`config.mk`:
```
export PLATFORM = asap7
export DESIGN_NAME = llc_rst_flush_sweep
export DESIGN_NICKNAME = d
export VERILOG_FILES = /design/src/rtl/llc_rst_flush_sweep_pkg.sv /design/src/rtl/llc_rst_flush_sweep.sv
export SDC_FILE = /design/constraint.sdc
export NUM_CORES = 1
export LEC_CHECK = 0
export ABC_AREA = 1
export BUFFER_PORTS_ARGS = -buffer_cell BUFx2_ASAP7_75t_R
export CELL_PAD_IN_SITES_DETAIL_PLACEMENT = 0
export CELL_PAD_IN_SITES_GLOBAL_PLACEMENT = 2
export CORE_AREA = 1.2 1.2 15.4 10
export CORNER = WC
export DETAILED_ROUTE_END_ITERATION = 10
export DIE_AREA = 0 0 16.6 11.2
export GPL_TIMING_DRIVEN = 0
export PLACE_DENSITY_LB_ADDON = 0.1
export SYNTH_ARGS = -nofsm -noshare
export SYNTH_HDL_FRONTEND = slang
export SYNTH_SLANG_ARGS = --single-unit
```
`constraint.sdc`:
```
# times in ps, capacitances in fF
create_clock -name clk -period 1230 [get_ports clk]
set_input_delay 61.5 -clock clk [delete_from_list [all_inputs] [get_ports clk]]
set_output_delay 61.5 -clock clk [all_outputs]
set_load 2 [all_outputs]
```
`src/rtl/llc_rst_flush_sweep_pkg.sv`:
```
// Shared LLC widths, state encodings and the reset/flush sweep FSM states.
package llc_rst_flush_sweep_pkg;

    localparam int LLC_SETS     = 4;
    localparam int LLC_WAYS     = 4;
    localparam int LLC_WAY_BITS = 2;
    localparam int LLC_SET_BITS = 2;
    localparam int LLC_TAG_BITS = 8;

    typedef logic [LLC_SET_BITS-1:0] llc_set_t;
    typedef logic [LLC_WAY_BITS-1:0] llc_way_t;
    typedef logic [LLC_TAG_BITS-1:0] llc_tag_t;

    typedef enum logic [1:0] {
        INVALID   = 2'd0,
        SHARED    = 2'd1,
        EXCLUSIVE = 2'd2,
        MODIFIED  = 2'd3
    } llc_state_t;

    typedef struct packed {
        llc_tag_t tag;
        llc_set_t set;
    } line_addr_t;

    typedef enum logic [3:0] {
        S_IDLE,
        S_RST_WR,
        S_RD_SET,
        S_LATCH,
        S_SCAN,
        S_WB,
        S_INV,
        S_NEXT,
        S_DONE
    } sweep_state_t;

endpackage

```
`src/rtl/llc_rst_flush_sweep.sv`:
```
// Walks every LLC set: zero-write on reset, writeback-dirty + invalidate on flush.
// Latency: reset sweep 2*SETS+1 cycles; clean flush set RD_SET+LATCH+WAYS scans+NEXT.
// Backpressure: WB holds wb_valid/wb_addr until wb_ready; no other stalls.
module llc_rst_flush_sweep
    import llc_rst_flush_sweep_pkg::*;
#(
    parameter int SETS     = LLC_SETS,
    parameter int WAYS     = LLC_WAYS,
    parameter int WAY_BITS = LLC_WAY_BITS
) (
    input  logic       clk,
    input  logic       rst,
    input  logic       rst_state,
    input  logic       rst_stall,
    input  logic       flush_stall,
    input  llc_set_t   rst_flush_stalled_set,
    input  llc_state_t states_buf     [WAYS],
    input  logic       dirty_bits_buf [WAYS],
    input  llc_tag_t   tags_buf       [WAYS],
    output logic       rd_set_en,
    output logic       wr_rst_set,
    output logic       wr_inv_en,
    output llc_way_t   wr_way,
    output logic       wb_valid,
    input  logic       wb_ready,
    output line_addr_t wb_addr,
    output logic       incr_rst_flush_stalled_set,
    output logic       clr_rst_flush_stalled_set,
    output logic       clr_rst_stall,
    output logic       clr_flush_stall,
    output logic       sweep_busy
);

    sweep_state_t        state;
    sweep_state_t        state_nxt;
    logic [WAY_BITS-1:0] way_ptr;
    logic                way_adv;
    logic                mode_flush;
    logic                last_way;
    logic                last_set;

    llc_state_t lat_state [WAYS];
    logic       lat_dirty [WAYS];
    llc_tag_t   lat_tag   [WAYS];

    assign last_way   = (way_ptr == WAY_BITS'(WAYS - 1));
    assign last_set   = (rst_flush_stalled_set == llc_set_t'(SETS - 1));
    assign sweep_busy = (state != S_IDLE);
    assign wr_way     = (state == S_INV) ? llc_way_t'(way_ptr) : '0;

    always_ff @(posedge clk or negedge rst) begin
        if (!rst) begin
            state      <= S_IDLE;
            way_ptr    <= '0;
            mode_flush <= 1'b0;
            wb_valid   <= 1'b0;
            wb_addr    <= '0;
            for (int w = 0; w < WAYS; w++) begin
                lat_state[w] <= INVALID;
                lat_dirty[w] <= 1'b0;
                lat_tag[w]   <= '0;
            end
        end else if (rst_state) begin
            state      <= S_IDLE;
            way_ptr    <= '0;
            mode_flush <= 1'b0;
            wb_valid   <= 1'b0;
            wb_addr    <= '0;
            for (int w = 0; w < WAYS; w++) begin
                lat_state[w] <= INVALID;
                lat_dirty[w] <= 1'b0;
                lat_tag[w]   <= '0;
            end
        end else begin
            state <= state_nxt;
            // Mode is frozen for the whole sweep; reset wins a tie.
            if (state == S_IDLE && state_nxt != S_IDLE) begin
                mode_flush <= !rst_stall;
            end
            if (state == S_LATCH) begin
                for (int w = 0; w < WAYS; w++) begin
                    lat_state[w] <= states_buf[w];
                    lat_dirty[w] <= dirty_bits_buf[w];
                    lat_tag[w]   <= tags_buf[w];
                end
                way_ptr <= '0;
            end else if (way_adv) begin
                way_ptr <= way_ptr + 1'b1;
            end
            if (state == S_SCAN && state_nxt == S_WB) begin
                wb_valid <= 1'b1;
                wb_addr  <= '{tag: lat_tag[way_ptr], set: rst_flush_stalled_set};
            end else if (state == S_WB && wb_ready) begin
                wb_valid <= 1'b0;
            end
        end
    end

    always_comb begin
        state_nxt                  = state;
        way_adv                    = 1'b0;
        rd_set_en                  = 1'b0;
        wr_rst_set                 = 1'b0;
        wr_inv_en                  = 1'b0;
        incr_rst_flush_stalled_set = 1'b0;
        clr_rst_flush_stalled_set  = 1'b0;
        clr_rst_stall              = 1'b0;
        clr_flush_stall            = 1'b0;
        case (state)
            S_IDLE: begin
                if (rst_stall) begin
                    state_nxt = S_RST_WR;
                end else if (flush_stall) begin
                    state_nxt = S_RD_SET;
                end
            end
            S_RST_WR: begin
                wr_rst_set = 1'b1;
                state_nxt  = S_NEXT;
            end
            S_RD_SET: begin
                rd_set_en = 1'b1;
                state_nxt = S_LATCH;
            end
            S_LATCH: begin
                state_nxt = S_SCAN;
            end
            S_SCAN: begin
                if (lat_state[way_ptr] != INVALID) begin
                    state_nxt = lat_dirty[way_ptr] ? S_WB : S_INV;
                end else if (last_way) begin
                    state_nxt = S_NEXT;
                end else begin
                    way_adv = 1'b1;
                end
            end
            S_WB: begin
                if (wb_valid && wb_ready) begin
                    state_nxt = S_INV;
                end
            end
            S_INV: begin
                wr_inv_en = 1'b1;
                if (last_way) begin
                    state_nxt = S_NEXT;
                end else begin
                    way_adv   = 1'b1;
                    state_nxt = S_SCAN;
                end
            end
            S_NEXT: begin
                if (last_set) begin
                    state_nxt = S_DONE;
                end else begin
                    // Register block bumps the set on this edge, ready for the next RST_WR/RD_SET.
                    incr_rst_flush_stalled_set = 1'b1;
                    state_nxt = mode_flush ? S_RD_SET : S_RST_WR;
                end
            end
            S_DONE: begin
                clr_rst_flush_stalled_set = 1'b1;
                clr_rst_stall             = !mode_flush;
                clr_flush_stall           = mode_flush;
                state_nxt                 = S_IDLE;
            end
            default: begin
                state_nxt = S_IDLE;
            end
        endcase
    end

endmodule

```
`asap7_excerpts/config.mk`:
```
# Some lines of asap7/config.mk
# The design's config.mk overrides what is set with ?=.
export DONT_USE_CELLS          = *x1p*_ASAP7* *xp*_ASAP7*
export DONT_USE_CELLS          += SDF* ICG*
export IO_PLACER_H             ?= M4
export IO_PLACER_V             ?= M5
export MIN_ROUTING_LAYER       ?= M2
export MIN_CLK_ROUTING_LAYER   ?= M4
export MAX_ROUTING_LAYER       ?= M7
```
`asap7_excerpts/tech.lef`:
```
# Some lines of asap7/lef/asap7_tech_1x_201209.lef
LAYER M2
  TYPE ROUTING ;
  DIRECTION HORIZONTAL ;
  WIDTH 0.018 ;
  PITCH 0.045 0.036 ;
END M2
LAYER M3
  TYPE ROUTING ;
  DIRECTION VERTICAL ;
  PITCH 0.036 ;
  WIDTH 0.018 ;
END M3
LAYER M4
  TYPE ROUTING ;
  DIRECTION HORIZONTAL ;
  PITCH 0.048 ;
  WIDTH 0.024 ;
END M4
LAYER M5
  TYPE ROUTING ;
  DIRECTION VERTICAL ;
  PITCH 0.048 ;
  WIDTH 0.024 ;
END M5
LAYER M6
  TYPE ROUTING ;
  DIRECTION HORIZONTAL ;
  PITCH 0.064 ;
  WIDTH 0.032 ;
END M6
LAYER M7
  TYPE ROUTING ;
  DIRECTION VERTICAL ;
  PITCH 0.064 ;
  WIDTH 0.032 ;
  TYPE ROUTING ;
  DIRECTION VERTICAL ;
END M7
# Some lines of asap7/lef/asap7sc7p5t_28_R_1x_220121a.lef
SITE asap7sc7p5t
  CLASS CORE ;
  SIZE 0.054 BY 0.270 ;
END asap7sc7p5t
```
`asap7_excerpts/setRC.tcl`:
```
# Some lines of asap7/setRC.tcl
# Resistance in kohm and capacitance in fF, per um of wire. Final timing uses extracted values instead.
set_layer_rc -layer M2 -resistance 4.62311E-02 -capacitance 1.84542E-01
set_layer_rc -layer M3 -resistance 3.63251E-02 -capacitance 1.53955E-01
set_layer_rc -layer M4 -resistance 2.03083E-02 -capacitance 1.89434E-01
set_layer_rc -layer M5 -resistance 1.93005E-02 -capacitance 1.71593E-01
set_layer_rc -layer M6 -resistance 1.18619E-02 -capacitance 1.76146E-01
set_layer_rc -layer M7 -resistance 1.25311E-02 -capacitance 1.47030E-01
set_wire_rc -signal -resistance 3.23151E-02 -capacitance 1.73323E-01
set_wire_rc -clock -resistance 5.13971E-02 -capacitance 1.44549E-01
```
`asap7_excerpts/cells.lib`:
```
/* Excerpt of the cell library that the flow read, with its values unchanged. Cells: for some kinds
   of gate, the type with the most total area after synthesis. Some cells of the worst setup path
   after layout are included. Some of that path's arcs have their delay table, in full. All files
   have the units and conditions of the first. Everything else is left out. */
/* asap7/lib/NLDM/asap7sc7p5t_AO_RVT_SS_nldm_211120.lib.gz */
library (asap7sc7p5t_AO_RVT_SS_nldm_211120) {
  delay_model : table_lookup;
  capacitive_load_unit (1,ff);
  leakage_power_unit : "1pW";
  time_unit : "1ps";
  voltage_unit : "1V";
  nom_temperature : 100;
  nom_voltage : 0.63;
  operating_conditions (PVT_0P63V_100C) {
    process : 1;
    temperature : 100;
    voltage : 0.63;
  }
  cell (AO22x1_ASAP7_75t_R) {
    area : 0.13122;
    leakage_power () {
      value : 1510.12;
    }
    pin (Y) {
      direction : output;
      function : "(A1 * A2) + (B1 * B2)";
      max_capacitance : 46.08;
    }
    pin (A1) {
      direction : input;
      capacitance : 0.347415;
    }
    pin (A2) {
      direction : input;
      capacitance : 0.380679;
    }
    pin (B1) {
      direction : input;
      capacitance : 0.36981;
    }
    pin (B2) {
      direction : input;
      capacitance : 0.395381;
    }
  }
}
/* asap7/lib/NLDM/asap7sc7p5t_INVBUF_RVT_SS_nldm_220122.lib.gz */
library (asap7sc7p5t_INVBUF_RVT_SS_nldm_211120) {
  cell (INVx1_ASAP7_75t_R) {
    area : 0.04374;
    leakage_power () {
      value : 707.158;
    }
    pin (Y) {
      direction : output;
      function : "!A";
      max_capacitance : 46.08;
    }
    pin (A) {
      direction : input;
      capacitance : 0.578766;
    }
  }
}
/* asap7/lib/NLDM/asap7sc7p5t_OA_RVT_SS_nldm_211120.lib.gz */
library (asap7sc7p5t_OA_RVT_SS_nldm_211120) {
  cell (OA21x2_ASAP7_75t_R) {
    area : 0.10206;
    leakage_power () {
      value : 2495.68;
    }
    pin (Y) {
      direction : output;
      function : "(A1 * B) + (A2 * B)";
      max_capacitance : 92.16;
    }
    pin (A1) {
      direction : input;
      capacitance : 0.513005;
    }
    pin (A2) {
      direction : input;
      capacitance : 0.542924;
    }
    pin (B) {
      direction : input;
      capacitance : 0.531608;
    }
  }
}
/* asap7/lib/NLDM/asap7sc7p5t_SEQ_RVT_SS_nldm_220123.lib */
library (asap7sc7p5t_SEQ_RVT_SS_nldm_220123) {
  lu_table_template (delay_template_7x7) {
    variable_1 : input_net_transition;
    variable_2 : total_output_net_capacitance;
  }
  cell (DFFASRHQNx1_ASAP7_75t_R) {
    area : 0.37908;
    leakage_power () {
      value : 4004.39;
    }
    pin (QN) {
      direction : output;
      function : "IQN";
      max_capacitance : 46.08;
      timing () {
        related_pin : "CLK";
        timing_sense : non_unate;
        timing_type : rising_edge;
        cell_rise (delay_template_7x7) {
          index_1 ("5, 10, 20, 40, 80, 160, 320");
          index_2 ("0.72, 1.44, 2.88, 5.76, 11.52, 23.04, 46.08");
          values ( \
            "75.4111, 83.5419, 97.0244, 119.339, 158.132, 232.379, 380.235", \
            "77.2531, 85.3986, 98.8772, 121.191, 159.987, 234.236, 382.081", \
            "80.9714, 89.1247, 102.605, 124.919, 163.711, 237.961, 385.814", \
            "87.9139, 96.0466, 109.524, 131.846, 170.7, 245.036, 392.446", \
            "98.813, 106.946, 120.426, 142.748, 181.592, 255.913, 403.476", \
            "114.235, 122.371, 135.837, 158.144, 196.988, 271.286, 418.959", \
            "135.732, 143.872, 157.338, 179.663, 218.5, 292.651, 440.443" \
          );
        }
      }
    }
    pin (CLK) {
      direction : input;
      capacitance : 0.433982;
    }
    pin (D) {
      direction : input;
      capacitance : 0.527811;
    }
    pin (RESETN) {
      direction : input;
      capacitance : 0.704025;
    }
    pin (SETN) {
      direction : input;
      capacitance : 1.02641;
    }
    ff (IQN,IQNN) {
      clear : "!SETN";
      clocked_on : "CLK";
      next_state : "!D";
      preset : "!RESETN";
    }
  }
}
/* asap7/lib/NLDM/asap7sc7p5t_SIMPLE_RVT_SS_nldm_211120.lib.gz */
library (asap7sc7p5t_SIMPLE_RVT_SS_nldm_211120) {
  lu_table_template (delay_template_7x7_x1) {
    variable_1 : input_net_transition;
    variable_2 : total_output_net_capacitance;
  }
  cell (NAND2x1_ASAP7_75t_R) {
    area : 0.08748;
    leakage_power () {
      value : 1019.9;
    }
    pin (Y) {
      direction : output;
      function : "(!A) + (!B)";
      max_capacitance : 46.08;
    }
    pin (A) {
      direction : input;
      capacitance : 0.924899;
    }
    pin (B) {
      direction : input;
      capacitance : 0.924444;
    }
  }
  cell (NOR2x1_ASAP7_75t_R) {
    area : 0.08748;
    pin (Y) {
      direction : output;
      function : "(!A * !B)";
      max_capacitance : 46.08;
      timing () {
        related_pin : "A";
        timing_sense : negative_unate;
        timing_type : combinational;
        cell_fall (delay_template_7x7_x1) {
          index_1 ("5, 10, 20, 40, 80, 160, 320");
          index_2 ("0.72, 1.44, 2.88, 5.76, 11.52, 23.04, 46.08");
          values ( \
            "12.0386, 15.6286, 22.8026, 36.8278, 64.767, 120.513, 231.886", \
            "13.7228, 17.4208, 24.5666, 38.6405, 66.4963, 122.243, 233.643", \
            "17.4058, 21.118, 28.2535, 42.3532, 70.3399, 125.952, 237.205", \
            "23.6587, 28.3449, 35.9602, 49.8647, 77.89, 133.478, 244.721", \
            "32.5823, 38.8807, 49.1963, 65.5221, 93.3472, 148.663, 259.699", \
            "45.3184, 54.0087, 68.5181, 90.6727, 124.382, 180.645, 290.304", \
            "63.9678, 75.7201, 95.4401, 126.185, 173.026, 242.659, 353.637" \
          );
        }
      }
    }
    pin (A) {
      direction : input;
      capacitance : 0.940205;
    }
    pin (B) {
      direction : input;
      capacitance : 0.955654;
    }
  }
}
```
## Use of the excerpt's cells after synthesis

Cells by type:

| cell | number | area (um^2) |
|---|---|---|
| DFFASRHQNx1 | 62 | 23.503 |
| AO22x1 | 44 | 5.774 |
| INVx1 | 68 | 2.974 |
| OA21x2 | 17 | 1.735 |
| NAND2x1 | 17 | 1.487 |
| NOR2x1 | 17 | 1.487 |
| types not in the excerpt (24) | 88 | 10.687 |
| all cells | 313 | 47.647 |

## Worst setup path after layout, arc by arc

With extracted wires. A load is pins plus wire; the timer also models wire resistance, so a delay can differ from the table's value at that load.

- Path type: reg2out
- Clock arrival at the launching flip-flop: 89.7 ps

Arcs:

| cell | pins | transitions | wire delay to the input (ps) | input transition (ps) | fanout | load capacitance (fF) | cell delay (ps) |
|---|---|---|---|---|---|---|---|
| DFFASRHQNx1 | CLK to QN | rise to rise | 0.0 | 33.3 | 5 | 5.75 | 129.1 |
| INVx1 | A to Y | rise to fall | 0.4 | 102.8 | 2 | 2.20 | 42.4 |
| NAND2x1 | B to Y | fall to rise | 0.1 | 47.0 | 4 | 4.39 | 51.3 |
| NOR2x1 | A to Y | rise to fall | 0.3 | 74.6 | 4 | 3.32 | 49.6 |
| AND2x2 | B to Y | fall to fall | 0.6 | 53.6 | 1 | 0.63 | 42.0 |
| BUFx2 | A to Y | fall to fall | 0.1 | 12.5 | 1 | 2.15 | 32.4 |

- Arrival: 438.2 ps
- Data required time: 1168.5 ps
- Setup slack: 730.3 ps

==> impl_metrics.tcl <==
set metrics [dict create \
    cts-root-buf "BUFx4" \
    grt_remaining_overflow 0 \
    synth_simple_gate_area_share_pct 15.8 \
    syn_area_per_cell_sq_um 0.152 \
    drtPass1Iterations 4 \
    die_width_microns 16.6 \
    fin_crit_sh_pct 40.6 \
    dp_cells 512 \
    wl_m2_microns 484 \
    finalSetupTns_ps 0 \
    hp-class "in2reg" \
    worstPathMaxFanout 5 \
    yosys.area_share.adder_pct 0 \
    dp_hpwl_microns 790 \
    clk_pin_slew_worst_paths_ps 33 \
    final-hold-violation-count 0 \
    leakagePower_nw 645 \
    finalWorstSetupSlack_ps 730 \
    synthCells 313 \
    synth-seq-cells 62 \
    clock.fmax_ghz 2.00 \
    vias_per_cell 6.25 \
    final_cells 575 \
    final_cell_mix "BUFx2, INVx1, DFFASRHQNx1, TIEHIx1, AO22x1" \
    ant_nets 0 \
    die_h_microns 11.2 \
    ys_warn_count 1 \
    reg2regPathDepth 7 \
    seq_area_sq_um 23.5 \
    final_common_cell "BUFx2" \
    n_antenna_cell 0 \
    cp_top_family "simple AND/OR/NAND/NOR gates" \
    route.m4.wl_microns 110 \
    area_growth_pct 32.6 \
    grt_pass1_vias 3258 \
    whs_ps 7.26 \
    period_needed_ps 500 \
    slew_viol_final 0 \
    drc_errors 0 \
    ys_types 30 \
    core_sq_um 122 \
    port_buffers 72 \
    drv_cap 0 \
    max-vdd-ir-drop_uv 653 \
    ys_seq_area_share_pct 49.3 \
    grt_max_degree 28 \
    htreeDepth 3 \
    via_count 3596 \
    tightest_slew_ps 139 \
    dp_slack_ps 773 \
    p_per_area_mw_per_mm2 2180 \
    status "completed" \
    end_kind "primary output" \
    cp-start-kind "flop" \
    gp_congestion 0.540 \
    relSlewSlack_pct 56.6 \
    worstPathRequired_ps 1169 \
    slowest_stage "DFFASRHQNx1" \
    clock_latency_ps 90 \
    initial_utilization_pct 39.0 \
    worst-path-stages 5 \
    clock_path_buffers 2 \
    path_class "reg2out" \
    avgRoutedWirePerCell_microns 1.84 \
    cts_tree "done" \
    critPathMaxStageDelay_ps 129 \
    fillers 680 \
    grt_util_all_layers_pct 7.23 \
    synth_comb_area_leader "compound AO/OA/AOI/OAI gates" \
    rows 32 \
    cts_inserted_buffers 9 \
    wl_m3_microns 419 \
    worstPathBufferInverterCount 2 \
    skew_ps 5.80 \
    cts_sinks 62 \
    setup_viol_count_final 0 \
    syn_area_sq_um 47.6 \
    drtIter0Drc 71 \
    cp_cell_sequence "INVx1 > NAND2x1 > NOR2x1 > AND2x2 > BUFx2" \
    post_synth_xor_area_fraction_pct 0 \
    pin_count 73 \
    synth_compound_area_share_pct 25.3 \
    cp.arrival_ps 438 \
    die-area_sq_um 186 \
    multiInputGateArea_sq_um 19.6 \
    grt_pass1_wl_mm 1.66 \
    wl_mm 1.06 \
    holdPathStages 2 \
    rsz0062_at_grt "no" \
    nNetsFinal 558 \
    drive_above_1_share_pct 40.3 \
]
## worst paths after layout
path	from	endpoint	slack, ps
max reg2reg	way_ptr[0]	wb_addr[2]	767
max	state[1]	wr_way[0]	730
max in group asynchronous	rst	lat_state[2]	1146
min in group asynchronous	rst	lat_tag[1]	14
min	rst_flush_stalled_set[0]	wb_addr[0]	7
min reg2reg	wb_addr[1]	wb_addr[1]	101
## power breakdown
part           leakage [nW]  switching [mW]  internal (mW)
Sequential              113         0.00408         0.0355
Clock                  29.6          0.0174         0.0175
Combinational           502          0.0348         0.0278
## cells in the mapped netlist
cell,count,area [sq um]
INVx1,68,2.97
DFFASRHQNx1,62,23.5
AO22x1,44,5.77
NAND2x1,17,1.49
NOR2x1,17,1.49
OA21x2,17,1.74
BUFx2,11,0.802
AND2x2,10,0.875
AO22x2,10,1.46
AO221x1,8,1.17
AOI21x1,8,0.933
NAND2x2,6,0.875
AO21x1,4,0.350
NAND3x1,4,0.642
NOR2x2,4,0.583
AND2x4,3,0.437
BUFx6f,3,0.437
NOR3x1,3,0.481
OAI21x1,3,0.350
AND3x1,1,0.0875
AND3x2,1,0.102
AND4x1,1,0.102
AOI22x1,1,0.146
BUFx4f,1,0.117
INVx3,1,0.0729
INVx5,1,0.102
NAND3x2,1,0.292
OAI22x1,1,0.146
OR3x1,1,0.0875
TIEHIx1,1,0.0437
## worst reg2reg max path, stage delays in order (launching register included)
cell and delay (ps):
DFFASRHQNx1 147, INVx5 35, NOR2x2 44, AOI22x1 36
NAND2x1 35, NAND3x2 46, AND2x4 51, AO22x2 40
## stage by stage
stage               area, sq um  utilization, %  power, mW
floorplan                  50.3               -     0.0895
global placement           57.4            47.0      0.101
detailed placement         58.0            47.5      0.102
CTS                        63.2            51.7      0.139
global route               63.2            51.7      0.144
finish                     63.2            51.7      0.138
## sequential cells by signal, indices dropped and copies added, names as in the netlist
register	cells
state	4
lat_tag	32
wb_addr	10
wb_valid	1
lat_dirty	4
mode_flush	1
lat_state	8
way_ptr	2
## routing by layer
layer,global-route usage (%),part of all wire (%)
M4,2.93,10
M5,2.31,4.1
M2,18.7,46
M7,0,0
M3,11.7,40
M6,0,0
## logic make-up (layout without fill, tap and decap cells)
| group | after synthesis | in the layout |
|---|---|---|
| buffers and inverters | 85 | 222 |
| and+or+nand+nor | 69 | 69 |
| AOI/OAI and AO/OA | 96 | 96 |
| DFF | 62 | 62 |
| other | 1 | 62 |
## repair_timing
item / 4_1_cts / 5_1_grt
hold endpoints to repair: 60 / 0
setup buffers: 0 / 0
hold buffers: 47 / 0
gates resized for setup: 0 / 0
## final cells by class
type,count,share of cell area (%)
Timing Repair Buffer,121,14.7
Clock buffer,12,2.22
Multi-Input combinational cell,165,31.0
Tap cell,64,2.95
Tie cell,62,4.29
Sequential cell,62,37.2
Buffer,15,2.15
Inverter,70,4.98
Clock inverter,4,0.531
Power figures use the tool's default switching activity.
